--- src/rtl/hilo_muldiv.sv ---
// hilo_muldiv: HI/LO register file with multu capture, mthi/mtlo and an
// iterative restoring divider. The divider is built only when the macro
// HILO_MULDIV_DIV_EN is defined; otherwise op 4/5 are no-ops and busy/dz are 0.
module hilo_muldiv (
    input  logic        clk,
    input  logic        rst,
    input  logic        en,
    input  logic [2:0]  op,
    input  logic [31:0] alu_lo,
    input  logic [31:0] alu_hi,
    input  logic [31:0] a,
    input  logic [31:0] b,
    output logic [31:0] hi,
    output logic [31:0] lo,
    output logic        busy,
    output logic        dz
);

    localparam int unsigned W  = 32;
    localparam int unsigned CW = 5;

    localparam logic [2:0] OP_MULT_WR = 3'd1;
    localparam logic [2:0] OP_MTHI    = 3'd2;
    localparam logic [2:0] OP_MTLO    = 3'd3;
    localparam logic [2:0] OP_DIV     = 3'd4;
    localparam logic [2:0] OP_DIVU    = 3'd5;

    logic [W-1:0] hi_nxt;
    logic [W-1:0] lo_nxt;

`ifdef HILO_MULDIV_DIV_EN

    localparam logic [1:0] S_IDLE = 2'd0;
    localparam logic [1:0] S_RUN  = 2'd1;
    localparam logic [1:0] S_FIX  = 2'd2;

    logic [1:0]    state,  state_nxt;
    logic [CW-1:0] cnt,    cnt_nxt;
    logic [W:0]    prem,   prem_nxt;   // 33-bit partial remainder
    logic [W-1:0]  qd,     qd_nxt;     // dividend bits out, quotient bits in
    logic [W-1:0]  dvs,    dvs_nxt;    // divisor magnitude
    logic          qsign,  qsign_nxt;
    logic          rsign,  rsign_nxt;
    logic          zflag,  zflag_nxt;
    logic          busy_nxt;
    logic          dz_nxt;

    logic          accept;
    logic          is_div;
    logic [W:0]    pr_sh;
    logic [W:0]    diff;
    logic [W-1:0]  q_fix;
    logic [W-1:0]  r_fix;

    // Command accept qualifier and one restoring-division step
    always_comb begin
        accept = en && !busy && (op >= OP_MULT_WR) && (op <= OP_DIVU);
        is_div = (op == OP_DIV);
        pr_sh  = {prem[W-1:0], qd[W-1]};
        diff   = pr_sh - {1'b0, dvs};
        q_fix  = qsign ? W'(-qd) : qd;
        r_fix  = rsign ? W'(-prem[W-1:0]) : prem[W-1:0];
    end

    // Next-state and next-output logic
    always_comb begin
        state_nxt = state;
        cnt_nxt   = cnt;
        prem_nxt  = prem;
        qd_nxt    = qd;
        dvs_nxt   = dvs;
        qsign_nxt = qsign;
        rsign_nxt = rsign;
        zflag_nxt = zflag;
        busy_nxt  = busy;
        dz_nxt    = 1'b0;
        hi_nxt    = hi;
        lo_nxt    = lo;

        case (state)
            S_IDLE: begin
                if (accept) begin
                    case (op)
                        OP_MULT_WR: begin
                            hi_nxt = alu_hi;
                            lo_nxt = alu_lo;
                        end
                        OP_MTHI: hi_nxt = a;
                        OP_MTLO: lo_nxt = a;
                        default: begin
                            // DIV or DIVU
                            qd_nxt    = (is_div && a[W-1]) ? W'(-a) : a;
                            dvs_nxt   = (is_div && b[W-1]) ? W'(-b) : b;
                            qsign_nxt = is_div && (a[W-1] ^ b[W-1]);
                            rsign_nxt = is_div && a[W-1];
                            zflag_nxt = (b == '0);
                            prem_nxt  = '0;
                            cnt_nxt   = '0;
                            busy_nxt  = 1'b1;
                            state_nxt = S_RUN;
                        end
                    endcase
                end
            end
            S_RUN: begin
                if (!diff[W]) begin
                    prem_nxt = diff;
                    qd_nxt   = {qd[W-2:0], 1'b1};
                end else begin
                    prem_nxt = pr_sh;
                    qd_nxt   = {qd[W-2:0], 1'b0};
                end
                cnt_nxt = cnt + CW'(1);
                if (cnt == CW'(W - 1)) begin
                    state_nxt = S_FIX;
                end
            end
            S_FIX: begin
                lo_nxt    = zflag ? '1 : q_fix;
                hi_nxt    = r_fix;
                dz_nxt    = zflag;
                busy_nxt  = 1'b0;
                state_nxt = S_IDLE;
            end
            default: begin
                busy_nxt  = 1'b0;
                state_nxt = S_IDLE;
            end
        endcase
    end

    // State and output registers; reset aborts any division in flight
    always_ff @(posedge clk or posedge rst) begin
        if (rst) begin
            state <= S_IDLE;
            cnt   <= '0;
            prem  <= '0;
            qd    <= '0;
            dvs   <= '0;
            qsign <= 1'b0;
            rsign <= 1'b0;
            zflag <= 1'b0;
            busy  <= 1'b0;
            dz    <= 1'b0;
            hi    <= '0;
            lo    <= '0;
        end else begin
            state <= state_nxt;
            cnt   <= cnt_nxt;
            prem  <= prem_nxt;
            qd    <= qd_nxt;
            dvs   <= dvs_nxt;
            qsign <= qsign_nxt;
            rsign <= rsign_nxt;
            zflag <= zflag_nxt;
            busy  <= busy_nxt;
            dz    <= dz_nxt;
            hi    <= hi_nxt;
            lo    <= lo_nxt;
        end
    end

`else

    logic unused_b;

    // Divisor operand has no consumer without the divider
    assign unused_b = ^b;
    assign busy     = 1'b0;
    assign dz       = 1'b0;

    // HI/LO writes from multu capture and mthi/mtlo
    always_comb begin
        hi_nxt = hi;
        lo_nxt = lo;
        if (en) begin
            case (op)
                OP_MULT_WR: begin
                    hi_nxt = alu_hi;
                    lo_nxt = alu_lo;
                end
                OP_MTHI: hi_nxt = a;
                OP_MTLO: lo_nxt = a;
                default: begin
                    hi_nxt = hi;
                    lo_nxt = lo;
                end
            endcase
        end
    end

    // HI/LO registers
    always_ff @(posedge clk or posedge rst) begin
        if (rst) begin
            hi <= '0;
            lo <= '0;
        end else begin
            hi <= hi_nxt;
            lo <= lo_nxt;
        end
    end

`endif

endmodule

--- config.mk ---
export PLATFORM = ihp-sg13g2
export DESIGN_NAME = hilo_muldiv
export DESIGN_NICKNAME = d
export VERILOG_FILES = /design/src/rtl/hilo_muldiv.sv
export SDC_FILE = /design/constraint.sdc
export NUM_CORES = 1
export LEC_CHECK = 0
export ABC_CLOCK_PERIOD_IN_PS = 2500
export BUFFER_PORTS_ARGS = -buffer_cell sg13g2_buf_2
export CAP_MARGIN = 10
export CORE_AREA = 20 20 134 137
export DETAILED_ROUTE_END_ITERATION = 16
export DIE_AREA = 0 0 154 157
export GPL_ROUTABILITY_DRIVEN = 0
export PLACE_DENSITY_LB_ADDON = 0.15
export REMOVE_ABC_BUFFERS = 1
export SETUP_SLACK_MARGIN = 0.3
export SLEW_MARGIN = 20
export SYNTH_ARGS = -nofsm -noshare
export SYNTH_HDL_FRONTEND = slang
export SYNTH_SLANG_ARGS = --single-unit
--- constraint.sdc ---
create_clock -name clk -period 2.5 [get_ports clk]
set_clock_uncertainty 0.05 [all_clocks]
set_input_delay 0 -clock clk [delete_from_list [all_inputs] [get_ports clk]]
set_output_delay 0 -clock clk [all_outputs]
set_load 0.05 [all_outputs]
==> results_dict.tcl, run 1 <==
set metrics [dict create \
    status "finished with violations" \
    violations "max-fanout violations" \
    holdPathEnd "lo[14]$_DFFE_PP0P_" \
    grt_max_degree 17 \
    timing.final.crit_share_pct 64.8 \
    area_growth_pct 62.7 \
    ff_latch_area_um2 3140 \
    min_from "en" \
    cts_setup_buffers 0 \
    die_h_um 157 \
    p_clk_share_pct 22.3 \
    routed_via_density 5.96 \
    r2r-start "hi[13]$_DFFE_PP0P_" \
    crit_top_cell "buf_1" \
    regToRegSetupSlack_ns 1.62 \
    crit_start "op[0]" \
    pwr_density_cell_nw_per_um2 324 \
    track_usage_pct 11.8 \
    dieArea_um2 24200 \
    finalSetupViolCount 0 \
    ctsRootBufferMaster "buf_4" \
    worst_setup_path_end_kind "flop" \
    synth_xor_area_share_pct 0.222 \
    grt_overflow 0 \
    crit_family "buffers and inverters" \
    worst-r2r-cell-count 3 \
    layout.nets 881 \
    via_count 4442 \
    ant_nets 0 \
    combPwrFrac_pct 29.1 \
    maxCapViolCount 0 \
    cts_resized 0 \
    numCtsBuffers 17 \
    nWellTaps 0 \
    setup_tns_ns 0 \
    path_cells "buf_2 > buf_1 > nand3b_1 > buf_1 > buf_1 > buf_1 > a221oi_1 > dlygate4sd3_1 > a21o_1" \
    fin_util_pct 82.3 \
    cts_tree "done" \
    post_drt_wl_per_cell_um 28.4 \
    ioPinCount 200 \
    seqPwrFrac_pct 48.6 \
    fmax_mhz 617 \
    rows 30 \
    synth-seq-cells 64 \
    drc 0 \
    clk_pin_slew_worst_paths_ns 0.03 \
    critical_path.max_stage_delay_ns 0.41 \
    netlist-cell-type-count 15 \
    required_ns 2.66 \
    num-fill-cells 476 \
    rsz0062_at_grt "no" \
    wl_metal3_um 8500 \
    p_int_w 0.00251 \
    hold_depth 3 \
    place_inst 597 \
    synth_mux_area_share_pct 0 \
    highest_layer "Metal5" \
    drt_first_pass_iters 5 \
    diodes 0 \
    drt_iter0_markers 445 \
    vdd_ir_drop_max_mv 2.77 \
    start_util_pct 50.6 \
    wirelength_um 21200 \
    period_minus_slack_ns 1.62 \
    path_class "input port to flop" \
    metal2Wirelength_um 11300 \
    drv_fanout 1 \
    multiInputGateArea_um2 2590 \
    ys.warnings.count 1 \
    setup.worst_path.start_class "input port" \
    hold_viol 0 \
    hold_class "input port to flop" \
    clock_path_buffers 2 \
    die_w_um 154 \
    dr_wl_metal4_um 1320 \
    r2r_end "hi[13]$_DFFE_PP0P_" \
    coreArea_um2 12900 \
    synth_simple_gate_area_share_pct 5.72 \
    synth_compound_area_share_pct 33.8 \
    final_cells 745 \
    syn_area_um2 6530 \
    syn_avg_cell_area_um2 15.8 \
    leakagePower_nw 252 \
    worstMarginPinSlew_ns 0.349 \
    crit_arrival_ns 1.78 \
    worstPathMaxFanout 8 \
    drive_gt1_share_pct 24.7 \
    slowest_stage "dlygate4sd3_1" \
    clk_latency_ns 0.32 \
    first_global_vias 4474 \
    syn_inst 412 \
    place_hpwl_um 14700 \
    antenna_found_initial 0 \
    synth_comb_area_leader "compound AO/OA/AOI/OAI gates" \
    p_sw_w 0.000931 \
    drv_slew 0 \
    port_buffers 165 \
    cts.sinks 64 \
    holdWs_ns 0.0524 \
    ys_seq_area_share_pct 48.0 \
    swShare_pct 27.0 \
    slew_headroom_pct 86.1 \
    crit_buf_inv 6 \
    grt_first_pass_wirelength_um 31800 \
    cts_max_level 4 \
]
==> power groups by stage <==
stage | logic (W) | clock network [W] | registers, W
2_1_floorplan | 0.000164 | 0 | 0.00199
3_3_place_gp | 0.000775 | 0 | 0.00167
3_5_place_dp | 0.000785 | 0 | 0.00168
5_1_grt | 0.00106 | 0.000815 | 0.00169
6_report | 0.00100 | 0.000767 | 0.00167
4_1_cts | 0.000981 | 0.000780 | 0.00167
==> synthesized netlist by cell type <==
cell,n,area [um2]
tielo,1,7.26
o21ai_1,32,290
a21oi_1,64,581
a221oi_1,64,929
a21o_1,32,406
nand3b_1,2,25.4
buf_2,10,90.7
buf_1,35,254
nor2b_1,33,299
nand2b_1,4,36.3
inv_1,65,354
dfrbpq_1,64,3140
buf_8,4,94.3
xor2_1,1,14.5
nor2b_2,1,12.7
==> worst max-delay path by stage <==
| stage | to | slack, ns | cells after the start |
|---|---|---|---|
| after floorplan | lo[0]$_DFFE_PP0P_ | 0.81 | 3 |
| after global placement | lo[13]$_DFFE_PP0P_ | 0.95 | 8 |
| after detailed placement | lo[0]$_DFFE_PP0P_ | 0.92 | 8 |
| after CTS | lo[0]$_DFFE_PP0P_ | 0.91 | 9 |
| after global routing | lo[27]$_DFFE_PP0P_ | 0.75 | 9 |
| final | lo[0]$_DFFE_PP0P_ | 0.88 | 9 |
==> sequential cells by signal (all words and copies together), names as in the netlist <==
signal  cells
lo         32
hi         32
==> timing repair <==
item | CTS | global route
endpoints found under the setup margin | 0 | 0
hold buffers | 124 | 7
endpoints found under the hold margin | 67 | 6
==> per-stage QoR <==
| stage | worst slack [ns] | cell area (um2) | total power (W) |
|---|---|---|---|
| floorplan | 0.814 | 6100 | 0.00215 |
| global placement | 0.946 | 8090 | 0.00245 |
| detailed placement | 0.919 | 8090 | 0.00246 |
| CTS | 0.908 | 10500 | 0.00343 |
| global route | 0.751 | 10600 | 0.00356 |
| finish | 0.880 | 10600 | 0.00344 |
==> tightest hold or removal path, cell delays in order <==
cell	delay [ns]
buf_2	0.07
nand3b_1	0.15
a21o_1	0.15
==> cells by family (layout without fill, tap and decap cells) <==
kind of cell	after synthesis	after routing
buffers and inverters	114	446
flip-flops	64	64
XOR/XNOR	1	1
other	1	2
AND/OR/NAND/NOR	40	40
AO/OA/AOI/OAI	192	192
==> layout make-up <==
type / count / share of cell area (%)
Multi-Input combinational cell: 233 / 24.4
Clock buffer: 17 / 3.69
Inverter: 65 / 3.33
Sequential cell: 64 / 29.5
Timing Repair Buffer: 364 / 38.9
Tie cell: 2 / 0.137
==> routing by layer <==
| layer | up-vias | GRT usage (%) |
|---|---|---|
| Metal5 | - | 0 |
| Metal4 | 4 | 0.370 |
| Metal3 | 220 | 16.4 |
| Metal2 | 2026 | 32.7 |
| Metal1 | 2192 | - |
==> layout by cell type (no fill, tap or decap) <==
| master | Yosys | final |
|---|---|---|
| a21o_1 | 32 | 32 |
| a21oi_1 | 64 | 64 |
| a221oi_1 | 64 | 64 |
| buf_1 | 35 | 67 |
| buf_2 | 10 | 166 |
| buf_4 | 0 | 1 |
| buf_8 | 4 | 16 |
| dfrbpq_1 | 64 | 64 |
| dlygate4sd3_1 | 0 | 131 |
| inv_1 | 65 | 65 |
| nand2b_1 | 4 | 4 |
| nand3b_1 | 2 | 2 |
| nor2b_1 | 33 | 33 |
| nor2b_2 | 1 | 1 |
| o21ai_1 | 32 | 32 |
| tielo | 1 | 2 |
| xor2_1 | 1 | 1 |
(Power assumes the default switching activity.)
==> run 2, diff against run 1 <==
--- a/config.mk
+++ b/config.mk
@@ -5,12 +5,12 @@
 export SDC_FILE = /design/constraint.sdc
 export NUM_CORES = 1
 export LEC_CHECK = 0
-export ABC_CLOCK_PERIOD_IN_PS = 2500
+export ABC_CLOCK_PERIOD_IN_PS = 1390
 export BUFFER_PORTS_ARGS = -buffer_cell sg13g2_buf_2
 export CAP_MARGIN = 10
-export CORE_AREA = 20 20 134 137
+export CORE_AREA = 20 20 145 148
 export DETAILED_ROUTE_END_ITERATION = 16
-export DIE_AREA = 0 0 154 157
+export DIE_AREA = 0 0 165 168
 export GPL_ROUTABILITY_DRIVEN = 0
 export PLACE_DENSITY_LB_ADDON = 0.15
 export REMOVE_ABC_BUFFERS = 1
==> constraint.sdc (replaced) <==
create_clock -name clk -period 1.39 [get_ports clk]
set_clock_uncertainty 0.05 [all_clocks]
set_input_delay 0 -clock clk [delete_from_list [all_inputs] [get_ports clk]]
set_output_delay 0 -clock clk [all_outputs]
set_load 0.05 [all_outputs]
==> run 2 against run 1 <==
Compared with the run above: the flow still finishes with violations (max-fanout violations); largest cell class unchanged; setup slack worse by 0.55 ns; critical endpoint is now hi[10]$_DFFE_PP0P_; register-to-register slack worse by 1.1 ns; via count down 3.1%.
==> results_dict.tcl, run 2 (synthesized netlist as in run 1, its figures left out) <==
set metrics [dict create \
    clk_pin_slew_worst_paths_ns 0.03 \
    path_cells "buf_2 > nand2b_1 > buf_1 > buf_1 > a221oi_1 > a21oi_1 > dlygate4sd3_1" \
    slew_headroom_pct 90.5 \
    place_hpwl_um 15300 \
    leakagePower_nw 408 \
    setup.worst_path.start_class "input port" \
    drv_slew 0 \
    antenna_found_initial 0 \
    power_w 0.00612 \
    hold_viol 0 \
    required_ns 1.56 \
    maxCapViolCount 0 \
    status "finished with violations" \
    diodes 0 \
    routed_via_density 5.75 \
    first_global_vias 4453 \
    cts_max_level 4 \
    ioPinCount 200 \
    design_area_um2 10600 \
    postLayoutSetupSlackWorst_ns 0.330 \
    coreArea_um2 15600 \
    worstMarginPinSlew_ns 0.238 \
    grt_overflow 0 \
    ant_nets 0 \
    path_class "input port to flop" \
    die_w_um 165 \
    num-fill-cells 747 \
    setup_tns_ns 0 \
    drc 0 \
    worst_setup_path_end_kind "flop" \
    rsz0062_at_grt "yes" \
    finalSetupViolCount 0 \
    violations "max-fanout violations" \
    start_util_pct 41.9 \
    grt_first_pass_wirelength_um 31200 \
    port_buffers 165 \
    wirelength_um 20600 \
    final_cell_mix "buf_2 (179), dlygate4sd3_1 (115), buf_1 (70), inv_1 (65)" \
    grt_max_degree 17 \
    clock_path_buffers 2 \
    critical_path.max_stage_delay_ns 0.39 \
    reg.largest.list "hi x32, lo x32" \
    vdd_ir_drop_max_mv 12.9 \
    clk_latency_ns 0.33 \
    crit_arrival_ns 1.23 \
    via_count 4304 \
    crit_top_cell "buf_1" \
    hold_class "input port to flop" \
    dieArea_um2 27700 \
    drive_gt1_share_pct 27.0 \
    area_growth_pct 61.8 \
    final_common_cell "buf_2" \
    cts.sinks 64 \
    track_usage_pct 9.99 \
    drv_fanout 1 \
    period_minus_slack_ns 1.06 \
    drt_first_pass_iters 4 \
    ctsRootBufferMaster "buf_4" \
    numCtsBuffers 17 \
    layout.nets 885 \
    pre_cts_ws_ns 0.147 \
    slowest_stage "dlygate4sd3_1" \
    nWellTaps 0 \
    drt_iter0_markers 262 \
    timing.final.crit_share_pct 76.3 \
    worstPathMaxFanout 7 \
    rows 33 \
    cts_tree "done" \
    placed_cell_area_um2 8250 \
    pwr_density_cell_nw_per_um2 580 \
    fmax_mhz 943 \
    die_h_um 168 \
    post_drt_wl_per_cell_um 27.5 \
]
[run 2: area by class of cell]
cell class	count	area (um2)	area share [%]
clock buffer	17	392	3.71
sequential	64	3140	29.7
tie	2	14.5	0.137
timing repair buffer	368	4070	38.5
inverter	65	354	3.35
multi-input combinational	233	2600	24.6
[run 2: worst max-delay path, delay by kind of cell]
family / cells / cell delay, ns
buf+inv: 4 / 0.76
compound gates: 2 / 0.27
simple gates: 1 / 0.20
[run 2: power by group]
group          internal (W)  total (W)  switching (W)
clock              0.000866    0.00140       0.000531
combinational      0.000693    0.00172        0.00103
sequential          0.00289    0.00301       0.000118
total               0.00445    0.00612        0.00167
[run 2: final timing paths]
kind | from | end | slack, ns | cells past startpoint
max | op[0] | hi[10]$_DFFE_PP0P_ | 0.33 | 7
max reg2reg | hi[23]$_DFFE_PP0P_ | hi[23]$_DFFE_PP0P_ | 0.51 | 3
min | op[0] | hi[31]$_DFFE_PP0P_ | 0.07 | 4
min reg2reg | hi[1]$_DFFE_PP0P_ | hi[1]$_DFFE_PP0P_ | 0.23 | 2
max in group asynchronous | rst | lo[6]$_DFFE_PP0P_ | 0.49 | 5
min in group asynchronous | rst | lo[16]$_DFFE_PP0P_ | 0.36 | 3
[run 2: routing by layer]
metal / track usage (%) / up-vias / wire length (um)
Metal5: 0 / - / 0
Metal3: 14.1 / 143 / 8150
Metal1: - / 2194 / -
Metal2: 27.2 / 1967 / 11700
Metal4: 0 / 0 / 738
[run 2: per-stage QoR]
stage               util, %  instances  hold slack, ns
floorplan                 -        364          0.0584
global placement       53.0        613           0.124
detailed placement     53.0        613           0.128
CTS                    67.6        745          0.0532
global route           67.9        749          0.0777
finish                 67.9        749          0.0676
[run 2: timing repair]
item / CTS / global route
setup endpoints to repair: 0 / 13
setup buffers: 0 / 4
gates resized for setup: 0 / 4
hold endpoints to repair: 68 / 0
hold buffers: 115 / 0
==> run 3, diff against run 2 <==
--- a/config.mk
+++ b/config.mk
@@ -5,12 +5,12 @@
 export SDC_FILE = /design/constraint.sdc
 export NUM_CORES = 1
 export LEC_CHECK = 0
-export ABC_CLOCK_PERIOD_IN_PS = 1390
+export ABC_CLOCK_PERIOD_IN_PS = 1000
 export BUFFER_PORTS_ARGS = -buffer_cell sg13g2_buf_2
 export CAP_MARGIN = 10
-export CORE_AREA = 20 20 145 148
+export CORE_AREA = 20 20 138 141
 export DETAILED_ROUTE_END_ITERATION = 16
-export DIE_AREA = 0 0 165 168
+export DIE_AREA = 0 0 158 161
 export GPL_ROUTABILITY_DRIVEN = 0
 export PLACE_DENSITY_LB_ADDON = 0.15
 export REMOVE_ABC_BUFFERS = 1
==> constraint.sdc (replaced) <==
create_clock -name clk -period 1 [get_ports clk]
set_clock_uncertainty 0.05 [all_clocks]
set_input_delay 0 -clock clk [delete_from_list [all_inputs] [get_ports clk]]
set_output_delay 0 -clock clk [all_outputs]
set_load 0.05 [all_outputs]
==> run 3 against run 2 <==
Compared with the run above: the flow still finishes with violations (max-fanout violations); total power up 55%; first-iteration DRC count up 74%; cell count up 2.5%; design area up 12%; sequential share of layout area down 2.2 points; utilization up 18 points; clock power up 40%; sequential cell count unchanged; largest power group unchanged; highest routed layer is now Metal5.
==> results_dict.tcl, run 3 (synthesized netlist as in run 1, its figures left out) <==
set metrics [dict create \
    worst_setup_path_end_kind "flop" \
    worstMarginPinSlew_ns 0.209 \
    layout.nets 904 \
    first_global_vias 4578 \
    numCtsBuffers 17 \
    area_growth_pct 81.4 \
    ioPinCount 200 \
    clk_pin_slew_worst_paths_ns 0.04 \
    die_h_um 161 \
    pwr_density_cell_nw_per_um2 800 \
    path_class "input port to flop" \
    cts.sinks 64 \
    hold_class "input port to flop" \
    placed_cell_area_um2 8590 \
    clk_latency_ns 0.33 \
    final_cells 768 \
    grt_overflow 0 \
    num-fill-cells 423 \
    rows 31 \
    ant_nets 0 \
    ctsRootBufferMaster "buf_4" \
    start_util_pct 47.4 \
    coreArea_um2 13800 \
    drive_gt1_share_pct 37.9 \
    nWellTaps 0 \
    die_w_um 158 \
    path_cells "dlygate4sd3_1 > buf_2 > nor2b_1 > a221oi_1 > a21oi_1" \
    required_ns 1.15 \
    fin_util_pct 85.9 \
    critical_path.max_stage_delay_ns 0.39 \
    vdd_ir_drop_max_mv 9.02 \
    timing.final.crit_share_pct 71.6 \
    worstPathMaxFanout 2 \
    place_hpwl_um 15100 \
    finalSetupViolCount 0 \
    violations "max-fanout violations" \
    slowest_stage "dlygate4sd3_1" \
    leakagePower_nw 275 \
    final_cell_mix "buf_2 (120), dlygate4sd3_1 (97), buf_8 (88), buf_1 (81), inv_1 (65)" \
    place_inst 622 \
    power_w 0.00948 \
    port_buffers 165 \
    diodes 0 \
    crit_buf_inv 2 \
    routed_via_density 6.21 \
    via_count 4768 \
    post_drt_wl_per_cell_um 31.4 \
    track_usage_pct 12.1 \
    dieArea_um2 25400 \
    maxCapViolCount 0 \
    cts_max_level 4 \
    slew_headroom_pct 91.7 \
    crit_arrival_ns 0.87 \
    grt_max_degree 17 \
    clock_path_buffers 2 \
    drc 0 \
    drt_iter0_markers 457 \
    hold_viol 0 \
    drv_fanout 1 \
    status "finished with violations" \
    fmax_mhz 1400 \
    pre_cts_ws_ns 0.0462 \
    cts_tree "done" \
    grt_first_pass_wirelength_um 34300 \
    drv_slew 0 \
    antenna_found_initial 0 \
    design_area_um2 11800 \
    reg.largest.list "hi x32, lo x32" \
    period_minus_slack_ns 0.716 \
    crit_family "buffers and inverters" \
    rsz0062_at_grt "yes" \
    setup.worst_path.start_class "input port" \
    drt_first_pass_iters 5 \
    final_common_cell "buf_2" \
    wirelength_um 24100 \
    postLayoutSetupSlackWorst_ns 0.284 \
]
==> run 3: what timing repair did <==
item                                   4_1_cts  5_1_grt
setup endpoints to repair                   64       77
hold buffers                                97        0
endpoints found under the hold margin       69        0
pin swaps                                    0        2
setup buffers                                0       32
resized for setup                          141       53
==> run 3: final cells by class <==
class | instances | area, um2 | area share [%]
Timing Repair Buffer | 387 | 5240 | 44.2
Sequential cell | 64 | 3250 | 27.5
Multi-Input combinational cell | 233 | 2590 | 21.9
Clock buffer | 17 | 392 | 3.31
Inverter | 65 | 354 | 2.99
Tie cell | 2 | 14.5 | 0.123
==> run 3: power breakdown <==
group	switching, W	internal [W]
clock network	0.000752	0.00120
registers	0.000264	0.00414
logic	0.00153	0.00159
total	0.00255	0.00693
==> run 3: per-layer routing <==
metal   up-vias  wire, um  track usage, %
Metal1     2227         -               -
Metal2     2276     13500            34.7
Metal3      263      8850            15.7
Metal4        2      1760          0.0530
Metal5        -         9               0
==> run 3: worst min-delay path: stages <==
cell      delay, ns
buf_2          0.07
nand3b_1       0.06
buf_4          0.12
a221oi_1       0.05
a21o_1         0.08
==> run 3: stage by stage <==
step	hold slack [ns]	setup TNS [ns]
2_1_floorplan	0.0584	-48.80
3_3_place_gp	0.125	0
3_5_place_dp	0.129	0
4_1_cts	0.00375	0
5_1_grt	0.0117	0
6_report	0.0204	0
==> run 3: worst paths after layout <==
check / from / end / slack, ns / cells past startpoint
worst min-delay path: en / lo[7]$_DFFE_PP0P_ / 0.02 / 5
worst min register to register: hi[30]$_DFFE_PP0P_ / hi[30]$_DFFE_PP0P_ / 0.25 / 2
worst max register to register: hi[14]$_DFFE_PP0P_ / hi[14]$_DFFE_PP0P_ / 0.34 / 4
max in group asynchronous: rst / hi[31]$_DFFE_PP0P_ / 0.32 / 5
min in group asynchronous: rst / lo[6]$_DFFE_PP0P_ / 0.31 / 4
worst max-delay path: a[0] / hi[0]$_DFFE_PP0P_ / 0.28 / 5
